This run uses the IHP SG13G2 PDK with a modified .lib file. The gates' delay, capacitance and power values were changed, so the results differ from those of the original IHP SG13G2. The other PDK files (.lef, .gds, wire RC) are unchanged.

$ cat config.mk
export PLATFORM = ihp-sg13g2
export DESIGN_NAME = conv2_issue_scheduler
export DESIGN_NICKNAME = d
export VERILOG_FILES = /design/src/rtl/conv_pkg.sv /design/src/rtl/conv_result_fifo.sv /design/src/rtl/conv2_issue_scheduler.sv
export SDC_FILE = /design/constraint.sdc
export NUM_CORES = 2
export LEC_CHECK = 0
export BUFFER_PORTS_ARGS = -buffer_cell sg13g2_buf_2
export CAP_MARGIN = 20
export CORE_UTILIZATION = 41
export CTS_CLUSTER_SIZE = 8
export DETAILED_ROUTE_END_ITERATION = 7
export LIB_FILES = /design/modified/sg13g2_stdcell_typ_1p20V_25C.lib
export PLACE_DENSITY = 0.57
export SLEW_MARGIN = 20
export SYNTH_ARGS = -nofsm -noshare
export SYNTH_HDL_FRONTEND = slang
export SYNTH_SLANG_ARGS = --single-unit
$ cat constraint.sdc
create_clock -name clk -period 25.6 [get_ports clk]
set_input_delay 3.84 -clock clk [delete_from_list [all_inputs] [get_ports clk]]
set_output_delay 3.84 -clock clk [all_outputs]
set_load 0.01 [all_outputs]
$ cat src/rtl/conv_pkg.sv
// Shared types and constants for the conv2 issue scheduler: layer geometry,
// scheduler state encoding and the per-pixel tag carried alongside the pipeline.
package conv_pkg;

  localparam int NUM_FILTERS = 32;
  localparam int MAP_DIM     = 14;
  localparam int IN_CH       = 16;

  localparam int F_W = 5;
  localparam int C_W = 4;

  localparam logic [2:0] ST_IDLE  = 3'd0;
  localparam logic [2:0] ST_RUN   = 3'd1;
  localparam logic [2:0] ST_DRAIN = 3'd2;
  localparam logic [2:0] ST_DONE  = 3'd3;
  localparam logic [2:0] ST_FLUSH = 3'd4;

  typedef enum logic [2:0] {
    S_IDLE  = ST_IDLE,
    S_RUN   = ST_RUN,
    S_DRAIN = ST_DRAIN,
    S_DONE  = ST_DONE,
    S_FLUSH = ST_FLUSH
  } sched_state_t;

  typedef struct packed {
    logic [F_W-1:0] f;
    logic [C_W-1:0] i;
    logic [C_W-1:0] j;
  } pix_tag_t;

  typedef struct packed {
    logic     valid;
    pix_tag_t tag;
  } tag_slot_t;

  localparam int TAG_W = $bits(pix_tag_t);

  // Raster advance: j fastest, then i, then filter.
  function automatic pix_tag_t next_pix(input pix_tag_t p, input int nf, input int md);
    next_pix = p;
    if (int'(p.j) == md - 1) begin
      next_pix.j = '0;
      if (int'(p.i) == md - 1) begin
        next_pix.i = '0;
        next_pix.f = (int'(p.f) == nf - 1) ? '0 : p.f + F_W'(1);
      end else begin
        next_pix.i = p.i + C_W'(1);
      end
    end else begin
      next_pix.j = p.j + C_W'(1);
    end
  endfunction

endpackage

$ cat src/rtl/conv_result_fifo.sv
// First-word-fall-through result FIFO with occupancy count and synchronous clear.
module conv_result_fifo #(
  parameter  int DEPTH = 32,
  parameter  int WIDTH = 45,
  localparam int CW    = $clog2(DEPTH + 1),
  localparam int PW    = (DEPTH > 1) ? $clog2(DEPTH) : 1
) (
  input  logic             clk,
  input  logic             reset,
  input  logic             clear,
  input  logic             push,
  input  logic [WIDTH-1:0] push_data,
  input  logic             pop,
  output logic             head_valid,
  output logic [WIDTH-1:0] head_data,
  output logic [CW-1:0]    count
);

  logic [WIDTH-1:0] mem [DEPTH];
  logic [PW-1:0]    wr_ptr_q, wr_ptr_d;
  logic [PW-1:0]    rd_ptr_q, rd_ptr_d;
  logic [CW-1:0]    count_q, count_d;
  logic             do_push, do_pop;

  always_comb begin
    do_pop   = pop && (count_q != '0);
    do_push  = push && ((count_q != CW'(DEPTH)) || do_pop);
    wr_ptr_d = wr_ptr_q;
    rd_ptr_d = rd_ptr_q;
    count_d  = count_q;
    if (clear) begin
      wr_ptr_d = '0;
      rd_ptr_d = '0;
      count_d  = '0;
    end else begin
      if (do_push) wr_ptr_d = (wr_ptr_q == PW'(DEPTH - 1)) ? '0 : wr_ptr_q + PW'(1);
      if (do_pop)  rd_ptr_d = (rd_ptr_q == PW'(DEPTH - 1)) ? '0 : rd_ptr_q + PW'(1);
      count_d = count_q + CW'(do_push) - CW'(do_pop);
    end
  end

  always_ff @(posedge clk or posedge reset) begin
    if (reset) begin
      wr_ptr_q <= '0;
      rd_ptr_q <= '0;
      count_q  <= '0;
    end else begin
      wr_ptr_q <= wr_ptr_d;
      rd_ptr_q <= rd_ptr_d;
      count_q  <= count_d;
    end
  end

  always_ff @(posedge clk) begin
    if (do_push && !clear) mem[wr_ptr_q] <= push_data;
  end

  // Head forced to zero when empty so the port reads clean out of reset.
  assign head_valid = (count_q != '0);
  assign head_data  = head_valid ? mem[rd_ptr_q] : '0;
  assign count      = count_q;

endmodule

$ cat src/rtl/conv2_issue_scheduler.sv
// Issues one output pixel per clock into the shared conv2 filter pipeline, realigns
// returning results with their coordinates and buffers them for the feature-map writer.
module conv2_issue_scheduler #(
  parameter int NUM_FILTERS = 32,
  parameter int MAP_DIM     = 14,
  parameter int PIPE_LAT    = 18,
  parameter int FIFO_DEPTH  = 32,
  parameter int DATA_W      = 32
) (
  input  logic              clk,
  input  logic              reset,
  input  logic              start,
  input  logic              abort,
  output logic              busy,
  output logic              done,
  output logic              err_sync,
  output logic              pix_valid,
  output logic [4:0]        pix_f,
  output logic [3:0]        pix_i,
  output logic [3:0]        pix_j,
  input  logic              pipe_valid_out,
  input  logic [DATA_W-1:0] pipe_result,
  output logic              wr_valid,
  input  logic              wr_ready,
  output logic [4:0]        wr_f,
  output logic [3:0]        wr_i,
  output logic [3:0]        wr_j,
  output logic [DATA_W-1:0] wr_data
);

  localparam int TAG_W   = conv_pkg::TAG_W;
  localparam int ENTRY_W = TAG_W + DATA_W;
  localparam int CW      = $clog2(FIFO_DEPTH + 1);
  localparam int IFW     = $clog2(PIPE_LAT + 1);

  conv_pkg::sched_state_t state_q, state_d;
  conv_pkg::pix_tag_t     pix_q, pix_d;
  conv_pkg::tag_slot_t    tag_q [PIPE_LAT];
  conv_pkg::tag_slot_t    tag_d [PIPE_LAT];
  conv_pkg::tag_slot_t    tail;
  conv_pkg::pix_tag_t     head_tag;

  logic           pix_valid_q, pix_valid_d;
  logic           busy_q, busy_d;
  logic           done_q, done_d;
  logic           err_q, err_d;
  logic [IFW-1:0] in_flight_q, in_flight_d;

  logic               issue, last_pix, flush_now, ret_dec, credit_ok;
  logic               fifo_clear, fifo_push, fifo_pop, fifo_head_valid;
  logic [ENTRY_W-1:0] fifo_head;
  logic [CW-1:0]      fifo_count, fifo_count_next;

  always_comb begin
    tag_d[0].valid = pix_valid_q;
    tag_d[0].tag   = pix_q;
    for (int unsigned k = 1; k < PIPE_LAT; k++) tag_d[k] = tag_q[k-1];
  end

  assign tail = tag_q[PIPE_LAT-1];

  always_comb begin
    state_d   = state_q;
    pix_d     = pix_q;
    issue     = pix_valid_q;
    last_pix  = (int'(pix_q.f) == NUM_FILTERS - 1) && (int'(pix_q.i) == MAP_DIM - 1) &&
                (int'(pix_q.j) == MAP_DIM - 1);
    flush_now = (state_q == conv_pkg::S_FLUSH) || ((state_q != conv_pkg::S_IDLE) && abort);

    fifo_clear      = flush_now;
    fifo_push       = pipe_valid_out && tail.valid && !flush_now;
    fifo_pop        = fifo_head_valid && wr_ready;
    fifo_count_next = flush_now ? '0 : fifo_count + CW'(fifo_push) - CW'(fifo_pop);

    ret_dec     = pipe_valid_out && (in_flight_q != '0);
    in_flight_d = in_flight_q + IFW'(issue) - IFW'(ret_dec);

    err_d = err_q | (pipe_valid_out && !tail.valid);
    if (issue) pix_d = conv_pkg::next_pix(pix_q, NUM_FILTERS, MAP_DIM);

    // Completion looks at next-cycle occupancy so done lands the cycle after the last pop.
    unique case (state_q)
      conv_pkg::S_IDLE: begin
        if (start && !abort) begin
          state_d = conv_pkg::S_RUN;
          pix_d   = '0;
          err_d   = 1'b0;
        end
      end
      conv_pkg::S_RUN: begin
        if (abort)                state_d = conv_pkg::S_FLUSH;
        else if (issue && last_pix) state_d = conv_pkg::S_DRAIN;
      end
      conv_pkg::S_DRAIN: begin
        if (abort) state_d = conv_pkg::S_FLUSH;
        else if ((in_flight_d == '0) && (fifo_count_next == '0)) state_d = conv_pkg::S_DONE;
      end
      conv_pkg::S_DONE: begin
        state_d = abort ? conv_pkg::S_FLUSH : conv_pkg::S_IDLE;
      end
      conv_pkg::S_FLUSH: begin
        if (in_flight_d == '0) state_d = conv_pkg::S_IDLE;
      end
      default: state_d = conv_pkg::S_IDLE;
    endcase

    // Credits count everything issued and not yet popped, as of the next cycle.
    credit_ok   = (int'(in_flight_d) + int'(fifo_count_next)) < FIFO_DEPTH;
    pix_valid_d = (state_d == conv_pkg::S_RUN) && credit_ok;
    busy_d      = state_d inside {conv_pkg::S_RUN, conv_pkg::S_DRAIN, conv_pkg::S_FLUSH};
    done_d      = (state_d == conv_pkg::S_DONE);
  end

  always_ff @(posedge clk or posedge reset) begin
    if (reset) begin
      state_q     <= conv_pkg::S_IDLE;
      pix_q       <= '0;
      pix_valid_q <= 1'b0;
      busy_q      <= 1'b0;
      done_q      <= 1'b0;
      err_q       <= 1'b0;
      in_flight_q <= '0;
      for (int unsigned k = 0; k < PIPE_LAT; k++) tag_q[k] <= '0;
    end else begin
      state_q     <= state_d;
      pix_q       <= pix_d;
      pix_valid_q <= pix_valid_d;
      busy_q      <= busy_d;
      done_q      <= done_d;
      err_q       <= err_d;
      in_flight_q <= in_flight_d;
      for (int unsigned k = 0; k < PIPE_LAT; k++) tag_q[k] <= tag_d[k];
    end
  end

  conv_result_fifo #(
    .DEPTH (FIFO_DEPTH),
    .WIDTH (ENTRY_W)
  ) u_fifo (
    .clk        (clk),
    .reset      (reset),
    .clear      (fifo_clear),
    .push       (fifo_push),
    .push_data  ({tail.tag, pipe_result}),
    .pop        (fifo_pop),
    .head_valid (fifo_head_valid),
    .head_data  (fifo_head),
    .count      (fifo_count)
  );

  assign head_tag  = conv_pkg::pix_tag_t'(fifo_head[ENTRY_W-1 -: TAG_W]);

  assign busy      = busy_q;
  assign done      = done_q;
  assign err_sync  = err_q;
  assign pix_valid = pix_valid_q;
  assign pix_f     = pix_q.f;
  assign pix_i     = pix_q.i;
  assign pix_j     = pix_q.j;
  assign wr_valid  = fifo_head_valid;
  assign wr_f      = head_tag.f;
  assign wr_i      = head_tag.i;
  assign wr_j      = head_tag.j;
  assign wr_data   = fifo_head[DATA_W-1:0];

endmodule
$ cat ihp-sg13g2_excerpts/config.mk
# From ihp-sg13g2/config.mk (excerpt)
# A value set with ?= is a default, which the design's own settings replace.
export DONT_USE_CELLS += \
sg13g2_lgcp_1 \
sg13g2_sighold \
sg13g2_slgcp_1 \
sg13g2_dfrbp_2
export IO_PLACER_V ?= Metal2
export IO_PLACER_H ?= Metal3
export MIN_ROUTING_LAYER    ?= Metal2
export MAX_ROUTING_LAYER    ?= Metal5
$ cat ihp-sg13g2_excerpts/tech.lef
# From ihp-sg13g2/lef/sg13g2_tech.lef (excerpt)
LAYER Metal2
  TYPE ROUTING ;
  DIRECTION VERTICAL ;
  PITCH 0.48 ;
  WIDTH 0.20 ;
END Metal2
LAYER Metal3
  TYPE ROUTING ;
  DIRECTION HORIZONTAL ;
  PITCH 0.42 ;
  WIDTH 0.20 ;
END Metal3
LAYER Metal4
  TYPE ROUTING ;
  DIRECTION VERTICAL ;
  PITCH 0.48 ;
  WIDTH 0.20 ;
END Metal4
LAYER Metal5
  TYPE ROUTING ;
  DIRECTION HORIZONTAL ;
  PITCH 0.42 ;
  WIDTH 0.20 ;
END Metal5
# From ihp-sg13g2/lef/sg13g2_stdcell.lef (excerpt)
SITE CoreSite
  CLASS CORE ;
  SIZE 0.48 BY 3.78 ;
END CoreSite
$ cat ihp-sg13g2_excerpts/setRC.tcl
# From ihp-sg13g2/setRC.tcl (excerpt)
# kohm/um and pF/um, for estimates until the routed wires are extracted.
set_layer_rc -layer Metal2 -resistance 2.53519E-03 -capacitance 1.69121E-04
set_layer_rc -layer Metal3 -resistance 1.54329E-03 -capacitance 1.82832E-04
set_layer_rc -layer Metal4 -resistance 6.31424E-04 -capacitance 1.66454E-04
set_layer_rc -layer Metal5 -resistance 6.84051E-04 -capacitance 8.57431E-05
set_wire_rc -signal -resistance 2.07259E-03 -capacitance 1.73072E-04
set_wire_rc -clock -resistance 2.48603E-03 -capacitance 1.44812E-04
$ cat ihp-sg13g2_excerpts/modified/cells.lib
/* modified .lib: these are not the original PDK's values */
/* Excerpt of the modified library that the flow read. Cells: for some kinds of gate, the type with
   the most total area after synthesis. It also covers part of the worst setup path after synthesis.
   Some of that path's arcs have their delay table, with only the index points near the path's slews
   and loads. Where several tables fit an arc's edges, the slowest sets its delay; tables that set
   no delay on this path are left out. Further tables are examples, with their first few index
   points only. Everything else is left out. */
/* /design/modified/sg13g2_stdcell_typ_1p20V_25C.lib (modified) */
library (sg13g2_stdcell_typ_1p20V_25C) {
  delay_model : table_lookup;
  capacitive_load_unit (1,pf);
  leakage_power_unit : "1pW";
  time_unit : "1ns";
  voltage_unit : "1V";
  nom_voltage : 1.2;
  power_lut_template (POWER_7x7ds1) {
    variable_1 : input_transition_time;
    variable_2 : total_output_net_capacitance;
  }
  lu_table_template (TIMING_DELAY_7x7ds1) {
    variable_1 : input_net_transition;
    variable_2 : total_output_net_capacitance;
  }
  power_lut_template (passive_POWER_7x1ds1) {
    variable_1 : input_transition_time;
  }
  cell (sg13g2_a21oi_1) {
    area : 9.072;
    cell_leakage_power : 97.3055;
    pin (Y) {
      direction : "output";
      function : "!((A1*A2)+B1)";
    }
    pin (A1) {
      direction : "input";
      capacitance : 0.00259197;
    }
    pin (A2) {
      direction : "input";
      capacitance : 0.00262256;
    }
    pin (B1) {
      direction : "input";
      capacitance : 0.00247533;
    }
  }
  cell (sg13g2_a22oi_1) {
    area : 10.8486;
    pin (Y) {
      direction : "output";
      function : "!((A1*A2)+(B1*B2))";
      timing () {
        related_pin : "A2";
        timing_sense : negative_unate;
        timing_type : combinational;
        when : "(A1 * B1)";
        cell_fall (TIMING_DELAY_7x7ds1) {
          index_1 ("0.0966, 0.174");
          index_2 ("0.001, 0.0234");
          values ( \
            "0.114714, 0.263799", \
            "0.144699, 0.311482" \
          );
        }
      }
    }
    pin (A1) {
      direction : "input";
      capacitance : 0.0026691;
    }
    pin (A2) {
      direction : "input";
      capacitance : 0.00266229;
    }
    pin (B1) {
      direction : "input";
      capacitance : 0.00261257;
    }
    pin (B2) {
      direction : "input";
      capacitance : 0.00259324;
    }
  }
  cell (sg13g2_and2_1) {
    area : 9.072;
    cell_leakage_power : 112.84;
    pin (X) {
      direction : "output";
      function : "(A*B)";
      timing () {
        related_pin : "A";
        timing_sense : positive_unate;
        timing_type : combinational;
        cell_rise (TIMING_DELAY_7x7ds1) {
          index_1 ("0.0186, 0.0966");
          index_2 ("0.001, 0.0234");
          values ( \
            "0.0503861, 0.102662", \
            "0.0748503, 0.127866" \
          );
        }
      }
    }
    pin (A) {
      direction : "input";
      capacitance : 0.00211032;
    }
    pin (B) {
      direction : "input";
      capacitance : 0.00210498;
    }
  }
  cell (sg13g2_buf_1) {
    area : 7.2576;
    cell_leakage_power : 83.8409;
    pin (X) {
      direction : "output";
      function : "A";
      internal_power () {
        related_pin : "A";
        rise_power (POWER_7x7ds1) {
          index_1 ("0.0186, 0.0966, 0.174");
          index_2 ("0.001, 0.0234, 0.039");
          values ( \
            "0.00754303, 0.00808423, 0.00807033", \
            "0.00718483, 0.00762843, 0.0077298", \
            "0.00723497, 0.00756039, 0.00757177" \
          );
        }
      }
    }
    pin (A) {
      direction : "input";
      capacitance : 0.00237656;
    }
  }
  cell (sg13g2_buf_4) {
    area : 14.5152;
    pin (X) {
      direction : "output";
      function : "A";
      timing () {
        related_pin : "A";
        timing_sense : positive_unate;
        timing_type : combinational;
        cell_fall (TIMING_DELAY_7x7ds1) {
          index_1 ("0.0186, 0.0966");
          index_2 ("0.001, 0.0936");
          values ( \
            "0.0636935, 0.129179", \
            "0.101842, 0.168356" \
          );
        }
      }
    }
    pin (A) {
      direction : "input";
      capacitance : 0.00388726;
    }
  }
  cell (sg13g2_dfrbpq_1) {
    area : 48.9888;
    cell_leakage_power : 311.415;
    pin (Q) {
      direction : "output";
      function : "IQ";
      timing () {
        related_pin : "CLK";
        timing_sense : non_unate;
        timing_type : rising_edge;
        cell_rise (TIMING_DELAY_7x7ds1) {
          index_1 ("0.0186, 0.0966, 0.174");
          index_2 ("0.001, 0.0234");
          values ( \
            "0.171943, 0.243712", \
            "0.213271, 0.285672", \
            "0.241507, 0.313775" \
          );
        }
      }
    }
    pin (CLK) {
      direction : "input";
      capacitance : 0.00274198;
      internal_power () {
        rise_power (passive_POWER_7x1ds1) {
          index_1 ("0.0186, 0.0966");
          values ( \
            "0.00950025, 0.00916803" \
          );
        }
      }
    }
    pin (D) {
      direction : "input";
      capacitance : 0.00140542;
    }
    pin (RESET_B) {
      direction : "input";
      capacitance : 0.00503579;
    }
    ff (IQ,IQN) {
      clear : "RESET_B'";
      clocked_on : "CLK";
      next_state : "D";
    }
  }
  cell (sg13g2_inv_1) {
    area : 5.4432;
    cell_leakage_power : 28.3514;
    pin (Y) {
      direction : "output";
      function : "!(A)";
      timing () {
        related_pin : "A";
        timing_sense : negative_unate;
        timing_type : combinational;
        cell_rise (TIMING_DELAY_7x7ds1) {
          index_1 ("0.0186, 0.0966");
          index_2 ("0.001, 0.0234, 0.039");
          values ( \
            "0.0287906, 0.118856, 0.179392", \
            "0.0557668, 0.178331, 0.241279" \
          );
        }
      }
    }
    pin (A) {
      direction : "input";
      capacitance : 0.00263805;
    }
  }
  cell (sg13g2_mux2_1) {
    area : 18.144;
    cell_leakage_power : 105.926;
    pin (X) {
      direction : "output";
      function : "(!S*A0)+(S*A1)";
      timing () {
        related_pin : "A0";
        timing_sense : positive_unate;
        timing_type : combinational;
        cell_rise (TIMING_DELAY_7x7ds1) {
          index_1 ("0.0186, 0.0966");
          index_2 ("0.001, 0.0234, 0.039");
          values ( \
            "0.0692086, 0.131073, 0.169959", \
            "0.100319, 0.162475, 0.201445" \
          );
        }
      }
      internal_power () {
        related_pin : "S";
        rise_power (POWER_7x7ds1) {
          index_1 ("0.0186, 0.0966, 0.174");
          index_2 ("0.001, 0.0234");
          values ( \
            "0.0102568, 0.0106868", \
            "0.0101535, 0.0105618", \
            "0.0101183, 0.0104465" \
          );
        }
      }
    }
    pin (A0) {
      direction : "input";
      capacitance : 0.00233566;
    }
    pin (A1) {
      direction : "input";
      capacitance : 0.00242307;
    }
    pin (S) {
      direction : "input";
      capacitance : 0.00424226;
    }
  }
  cell (sg13g2_nand2_1) {
    area : 7.2576;
    cell_leakage_power : 30.8733;
    pin (Y) {
      direction : "output";
      function : "!(A*B)";
    }
    pin (A) {
      direction : "input";
      capacitance : 0.00227988;
    }
    pin (B) {
      direction : "input";
      capacitance : 0.00235271;
    }
  }
  cell (sg13g2_nand2b_2) {
    area : 14.5152;
    pin (Y) {
      direction : "output";
      function : "!(!A_N*B)";
      timing () {
        related_pin : "B";
        timing_sense : negative_unate;
        timing_type : combinational;
        cell_fall (TIMING_DELAY_7x7ds1) {
          index_1 ("0.0186, 0.0966");
          index_2 ("0.001, 0.0468");
          values ( \
            "0.0296962, 0.139424", \
            "0.0524323, 0.184006" \
          );
        }
      }
    }
    pin (A_N) {
      direction : "input";
      capacitance : 0.00173775;
    }
    pin (B) {
      direction : "input";
      capacitance : 0.00443637;
    }
  }
  cell (sg13g2_nor2_1) {
    area : 7.2576;
    cell_leakage_power : 69.6557;
    pin (Y) {
      direction : "output";
      function : "!(A+B)";
    }
    pin (A) {
      direction : "input";
      capacitance : 0.00212848;
    }
    pin (B) {
      direction : "input";
      capacitance : 0.00204334;
    }
  }
  cell (sg13g2_nor4_2) {
    area : 21.7728;
    pin (Y) {
      direction : "output";
      function : "!(A+B+C+D)";
      timing () {
        related_pin : "D";
        timing_sense : negative_unate;
        timing_type : combinational;
        cell_rise (TIMING_DELAY_7x7ds1) {
          index_1 ("0.0186, 0.0966, 0.174");
          index_2 ("0.001, 0.0468");
          values ( \
            "0.0660019, 0.360309", \
            "0.0917294, 0.387463", \
            "0.110675, 0.416406" \
          );
        }
      }
    }
    pin (A) {
      direction : "input";
      capacitance : 0.00403122;
    }
    pin (B) {
      direction : "input";
      capacitance : 0.00400201;
    }
    pin (C) {
      direction : "input";
      capacitance : 0.00397044;
    }
    pin (D) {
      direction : "input";
      capacitance : 0.00387378;
    }
  }
  cell (sg13g2_o21ai_1) {
    area : 9.072;
    cell_leakage_power : 54.4552;
    pin (Y) {
      direction : "output";
      function : "!((A1+A2)*B1)";
      timing () {
        related_pin : "A1";
        timing_sense : negative_unate;
        timing_type : combinational;
        cell_rise (TIMING_DELAY_7x7ds1) {
          index_1 ("0.0186, 0.0966, 0.174");
          index_2 ("0.001, 0.0234, 0.039");
          values ( \
            "0.0681783, 0.2281, 0.337604", \
            "0.0972553, 0.261153, 0.370945", \
            "0.116162, 0.28944, 0.399635" \
          );
        }
      }
    }
    pin (A1) {
      direction : "input";
      capacitance : 0.00320297;
    }
    pin (A2) {
      direction : "input";
      capacitance : 0.00317357;
    }
    pin (B1) {
      direction : "input";
      capacitance : 0.00304915;
    }
  }
  cell (sg13g2_or2_1) {
    area : 9.072;
    cell_leakage_power : 70.0859;
    pin (X) {
      direction : "output";
      function : "(A+B)";
    }
    pin (A) {
      direction : "input";
      capacitance : 0.00251812;
    }
    pin (B) {
      direction : "input";
      capacitance : 0.00234306;
    }
  }
  cell (sg13g2_or4_1) {
    area : 14.5152;
    pin (X) {
      direction : "output";
      function : "(A+B+C+D)";
      timing () {
        related_pin : "C";
        timing_sense : positive_unate;
        timing_type : combinational;
        cell_fall (TIMING_DELAY_7x7ds1) {
          index_1 ("0.0186, 0.0966");
          index_2 ("0.001, 0.0234");
          values ( \
            "0.206135, 0.313567", \
            "0.237913, 0.346137" \
          );
        }
      }
    }
    pin (A) {
      direction : "input";
      capacitance : 0.00263961;
    }
    pin (B) {
      direction : "input";
      capacitance : 0.00254709;
    }
    pin (C) {
      direction : "input";
      capacitance : 0.00251368;
    }
    pin (D) {
      direction : "input";
      capacitance : 0.00242994;
    }
  }
  cell (sg13g2_tiehi) {
    area : 7.2576;
    cell_leakage_power : 29.6137;
    pin (L_HI) {
      direction : "output";
      function : "1";
    }
  }
  cell (sg13g2_xnor2_1) {
    area : 14.5152;
    cell_leakage_power : 126.599;
    pin (Y) {
      direction : "output";
      function : "!(A^B)";
      timing () {
        related_pin : "B";
        timing_sense : positive_unate;
        timing_type : combinational;
        when : "A";
        cell_fall (TIMING_DELAY_7x7ds1) {
          index_1 ("0.0186, 0.0966");
          index_2 ("0.001, 0.0234, 0.039");
          values ( \
            "0.0899249, 0.203987, 0.283515", \
            "0.129947, 0.247026, 0.326829" \
          );
        }
      }
    }
    pin (A) {
      direction : "input";
      capacitance : 0.00432878;
    }
    pin (B) {
      direction : "input";
      capacitance : 0.003918;
    }
  }
}
# results with the modified .lib
Use of the excerpt's cells after synthesis
Instances and area
  dfrbpq_1: count 1733, area of all instances 84897.6 um2
  mux2_1: count 1446, area of all instances 26236.2 um2
  buf_1: count 337, area of all instances 2445.8 um2
  buf_4: count 139, area of all instances 2017.6 um2
  nand2_1: count 79, area of all instances 573.4 um2
  a21oi_1: count 59, area of all instances 535.2 um2
  nor2_1: count 56, area of all instances 406.4 um2
  xnor2_1: count 13, area of all instances 188.7 um2
  o21ai_1: count 14, area of all instances 127.0 um2
  nor4_2: count 4, area of all instances 87.1 um2
  and2_1: count 8, area of all instances 72.6 um2
  a22oi_1: count 6, area of all instances 65.1 um2
  inv_1: count 11, area of all instances 59.9 um2
  nand2b_2: count 2, area of all instances 29.0 um2
  or2_1: count 3, area of all instances 27.2 um2
  or4_1: count 1, area of all instances 14.5 um2
  tiehi: count 1, area of all instances 7.3 um2
  types not in the excerpt (19): count 625, area of all instances 19377.8 um2
  all cells: count 4537, area of all instances 137168.4 um2

Slew, load and delay along the worst setup path after synthesis
Ideal clock, no wire load.
Launch
  path kind: input -> register
  input arrival: 3.8400 ns
Arcs
  buf_8: pins A to X, edge in and out rise to rise, input transition 0.0000 ns, fanout 6, load capacitance 0.0154 pF, arc delay 0.0535 ns
  nand2b_2: pins B to Y, edge in and out rise to fall, input transition 0.0208 ns, fanout 2, load capacitance 0.0067 pF, arc delay 0.0442 ns
  nor4_2: pins D to Y, edge in and out fall to rise, input transition 0.0395 ns, fanout 4, load capacitance 0.0109 pF, arc delay 0.1364 ns
  a22oi_1: pins A2 to Y, edge in and out rise to fall, input transition 0.1626 ns, fanout 1, load capacitance 0.0039 pF, arc delay 0.1615 ns
  xnor2_1: pins B to Y, edge in and out fall to fall, input transition 0.0957 ns, fanout 1, load capacitance 0.0037 pF, arc delay 0.1437 ns
  buf_4: pins A to X, edge in and out fall to fall, input transition 0.0566 ns, fanout 5, load capacitance 0.0110 pF, arc delay 0.0894 ns
  or4_1: pins C to X, edge in and out fall to fall, input transition 0.0255 ns, fanout 2, load capacitance 0.0062 pF, arc delay 0.2339 ns
  nor4_2: pins C to Y, edge in and out fall to rise, input transition 0.0649 ns, fanout 1, load capacitance 0.0025 pF, arc delay 0.1212 ns
  nand3_1: pins B to Y, edge in and out rise to fall, input transition 0.0926 ns, fanout 1, load capacitance 0.0037 pF, arc delay 0.1030 ns
  buf_4: pins A to X, edge in and out fall to fall, input transition 0.0683 ns, fanout 3, load capacitance 0.0072 pF, arc delay 0.0924 ns
  a21o_1: pins A2 to X, edge in and out fall to fall, input transition 0.0231 ns, fanout 1, load capacitance 0.0014 pF, arc delay 0.1512 ns
At the end point
  data arrival time: 5.1706 ns
  required time: 25.4648 ns
  path slack: 20.2943 ns

# results with the modified .lib
==> impl_metrics.xml <==
<?xml version="1.0" encoding="UTF-8"?>
<metrics>
  <group name="cells_and_area">
    <metric name="area.growth.synth_to_final" unit="%">16.7</metric>
    <metric name="utilization" unit="">0.482</metric>
    <metric name="layoutNonFillerInstCount" unit="">6457</metric>
    <metric name="n_diodes" unit="">0</metric>
    <metric name="layout-drive-gt1-share" unit="">0.0593</metric>
    <metric name="finalNetCount" unit="">6489</metric>
  </group>
  <group name="drt">
    <metric name="drt-wirelength-per-cell" unit="um">40.8</metric>
    <metric name="remaining_antenna_violation_count_after_routing" unit="">0</metric>
    <metric name="route.final.wire_length" unit="mm">264</metric>
    <metric name="routed-via-count" unit="">39811</metric>
    <metric name="drt_pre_antenna_iters" unit="">4</metric>
    <metric name="remaining_drc_errors" unit="">0</metric>
    <metric name="drt-vias-per-instance" unit="">6.17</metric>
    <metric name="initialDrtViolationCount" unit="">1333</metric>
  </group>
  <group name="grt">
    <metric name="grt_use_total" unit="">0.0887</metric>
    <metric name="maximum_number_of_pins_on_one_net_before_global_route_repair" unit="">17</metric>
    <metric name="grt_pass1_vias" unit="">44796</metric>
    <metric name="antenna_found_initial" unit="">0</metric>
    <metric name="global_route.overflow_total" unit="">0</metric>
    <metric name="grt_first_pass_wirelength" unit="mm">380</metric>
  </group>
  <group name="floorplanning">
    <metric name="boundaryPins" unit="">101</metric>
    <metric name="die-area" unit="mm2">0.376</metric>
    <metric name="floorplan.die.height" unit="um">613</metric>
    <metric name="die_width" unit="um">613</metric>
    <metric name="well_tap_count" unit="">0</metric>
    <metric name="initial_core_util" unit="">0.413</metric>
    <metric name="area_inside_the_core_boundary" unit="mm2">0.332</metric>
    <metric name="std_cell_rows" unit="">152</metric>
  </group>
  <group name="synthesis">
    <metric name="synth_flop_cell" unit="">dfrbpq_1</metric>
    <metric name="synthDominantCellAreaShare" unit="">0.619</metric>
    <metric name="yosys-top-cells-count" unit="">1,733 x dfrbpq_1, 1,446 x mux2_1, 450 x mux4_1</metric>
    <metric name="post_synth_main_area_contributors" unit="">dfrbpq_1 62%, mux2_1 19%, mux4_1 13%</metric>
    <metric name="yosys_register_bits" unit="">1733</metric>
    <metric name="synthesized_area_per_cell" unit="um2">30.2</metric>
    <metric name="ys_seq_area_frac" unit="">0.619</metric>
    <metric name="synth.cell_area" unit="mm2">0.137</metric>
    <metric name="synthDominantAreaCellType" unit="">dfrbpq_1</metric>
    <metric name="most_repeated_cell_in_the_gate_level_netlist_after_synthesis" unit="">dfrbpq_1</metric>
    <metric name="synthCells" unit="">4537</metric>
    <metric name="ys_warn_count" unit="">1</metric>
    <metric name="synthDistinctLibCells" unit="">36</metric>
  </group>
  <group name="status">
    <metric name="violated_checks" unit="">fanout limit</metric>
    <metric name="run_status" unit="">complete, but fails checks</metric>
  </group>
  <group name="clock_network">
    <metric name="cts_made_buffers" unit="">266</metric>
    <metric name="clockBufferDepth" unit="">4</metric>
    <metric name="clkSlewWorstSetupHoldPaths" unit="ns">0.03</metric>
    <metric name="cts_tree" unit="">done</metric>
    <metric name="holdBufCountCts" unit="">0</metric>
    <metric name="clk_root_buffer_cell" unit="">buf_16</metric>
    <metric name="post-cts-setup-buffer-count" unit="">0</metric>
    <metric name="worstSkewPairLatency" unit="ns">0.47</metric>
    <metric name="ctsResizeCount" unit="">0</metric>
    <metric name="ctsHtreeMaxLevel" unit="">5</metric>
    <metric name="clock-sinks" unit="">1733</metric>
  </group>
  <group name="sta">
    <metric name="setup_violations" unit="">0</metric>
    <metric name="final.min_clock_period" unit="ns">8.22</metric>
    <metric name="worst_margin_slew" unit="ns">0.955</metric>
    <metric name="slew_headroom" unit="">0.619</metric>
    <metric name="number_of_max_fanout_violations_in_the_final_report" unit="">1</metric>
    <metric name="max_freq" unit="MHz">122</metric>
    <metric name="grt_setup_unrepaired" unit="">no</metric>
    <metric name="finalHoldViolations" unit="">0</metric>
    <metric name="final_min_period_over_clock_period" unit="">0.321</metric>
    <metric name="tns" unit="ns">0</metric>
    <metric name="finalClockSkew" unit="ns">0.0221</metric>
    <metric name="fin_max_slew_vios" unit="">0</metric>
  </group>
  <group name="critical_path">
    <metric name="worst-endpoint-arrival" unit="ns">4.38</metric>
    <metric name="worst_setup_path_start_kind" unit="">flop</metric>
    <metric name="crit_type" unit="">flop to output pin</metric>
    <metric name="critPathSlowestCell" unit="">buf_1</metric>
    <metric name="cp.required" unit="ns">21.76</metric>
    <metric name="critical_path.cell_chain" unit="">buf_1, buf_1, buf_1, buf_1, buf_1, buf_1, buf_1, buf_1, buf_1, mux4_1, mux4_1, nand2_1, a21oi_1, buf_2</metric>
    <metric name="critical-path-top-cell-by-count" unit="">buf_1</metric>
    <metric name="timing.critical_path.fanout_max" unit="">8</metric>
    <metric name="critical_path.max_stage_delay" unit="ns">0.38</metric>
    <metric name="crit_path_capture_type" unit="">output pin</metric>
  </group>
  <group name="placed_design">
    <metric name="portBuffers" unit="">100</metric>
    <metric name="placed_cells_incl_taps" unit="">6183</metric>
    <metric name="globalplace.congestion" unit="">0.476</metric>
    <metric name="dp_hpwl" unit="mm">188</metric>
  </group>
  <group name="power">
    <metric name="power_density" unit="mW/mm2">46.2</metric>
    <metric name="power.ir.vdd_worst" unit="V">0.00134</metric>
    <metric name="power.static_leakage" unit="uW">6.19</metric>
  </group>
  <group name="hold_path">
    <metric name="timing.hold.worst.class" unit="">flop to flop</metric>
  </group>
  <group name="run">
    <metric name="timing.max_cap.violations" unit="">0</metric>
  </group>
</metrics>
## per-layer routing
metal | up-vias | wire, um | GRT usage
Metal5 | - | 0 | 0
Metal4 | 0 | 1420 | 0.000152
Metal3 | 209 | 127000 | 0.157
Metal2 | 18733 | 135000 | 0.201
Metal1 | 20869 | - | -
## where the power goes
part | switching, uW | internal, uW
combinational | 382 | 772
sequential | 43.6 | 3320
clock | 826 | 2050
## through the flow
stage	hold WS, ns	cell area [um2]	power (uW)	worst slack, ns
after floorplan	0.202	148000	4340	14.59
after global placement	0.203	148000	4550	17.80
after detailed placement	0.203	148000	4560	17.74
final	0.200	160000	7400	17.38
after CTS	0.160	160000	7430	17.05
after global routing	0.148	160000	7590	16.87
## layout by cell type, fill, tap and decap left out
master / instances
tiehi: 1440
nand2b_2: 2
nor4_1: 3
mux2_1: 1446
nand4_1: 3
nor2_2: 1
xnor2_1: 13
and2_1: 8
nand2b_1: 51
or4_1: 1
nand3b_1: 4
mux2_2: 1
nor2b_1: 13
a21o_1: 4
nor3_1: 11
buf_2: 100
xor2_1: 12
o21ai_1: 14
a21oi_1: 59
dfrbpq_1: 1733
and4_1: 1
nand3_1: 18
nor2_1: 56
and3_1: 3
nor4_2: 4
buf_1: 630
inv_1: 11
inv_2: 1
a221oi_1: 2
or2_1: 3
a22oi_1: 6
mux4_1: 450
buf_16: 273
buf_8: 1
nand2_1: 79
## final cells by class
class / instances / area [um2]
timing repair buffer: 730 / 5480
tie: 1440 / 10500
multi-input combinational: 2268 / 46800
inverter: 12 / 67.1
sequential: 1733 / 84900
fill: 17495 / 172000
clock buffer: 274 / 12400
## critical path, delay by kind of cell, from the launching register on
| family | cells | cell delay (ns) |
|---|---|---|
| multiplexers | 2 | 0.45 |
| flip-flops | 1 | 0.22 |
| AND/OR/NAND/NOR | 1 | 0.05 |
| AO/OA/AOI/OAI | 1 | 0.11 |
| buffers and inverters | 10 | 3.06 |
## logic make-up (layout without fill, tap and decap cells)
| logic type | Yosys count | after routing | synth area share |
|---|---|---|---|
| XOR/XNOR | 25 | 25 | 0.00265 |
| AND/OR/NAND/NOR | 261 | 261 | 0.0163 |
| other | 1 | 1440 | 0.0000529 |
| AO/OA/AOI/OAI | 85 | 85 | 0.00588 |
| multiplexers | 1897 | 1897 | 0.316 |
| flip-flops | 1733 | 1733 | 0.619 |
| buffers and inverters | 535 | 1016 | 0.0398 |
## flip-flops by register name, indices dropped and copies added, names as in the netlist
signal,flops
tag_q,14
u_fifo.rd_ptr_q,5
pix_i,4
done,1
tag_d,238
u_fifo.mem,1440
pix_valid,1
pix_j,4
u_fifo.count,6
in_flight_q,5
busy,1
u_fifo.wr_ptr_q,5
err_sync,1
state_q,3
pix_f,5
## final timing paths
check	startpoint	endpoint	slack (ns)	cells after the start
max	u_fifo.rd_ptr_q[0]$_DFFE_PP0P_	wr_f[0]	17.38	14
min	tag_d[142]$_DFF_PP0_	tag_d[128]$_DFF_PP0_	0.20	0
max reg2reg	state_q[1]$_DFF_PP0_	u_fifo.mem[30][27]$_DFFE_PP_	22.00	10
min reg2reg	tag_d[142]$_DFF_PP0_	tag_d[128]$_DFF_PP0_	0.20	0
max in group asynchronous	reset	tag_q[9]$_DFF_PP0_	19.64	12
min in group asynchronous	reset	tag_d[222]$_DFF_PP0_	3.76	2
Power figures use the tool's default switching activity.
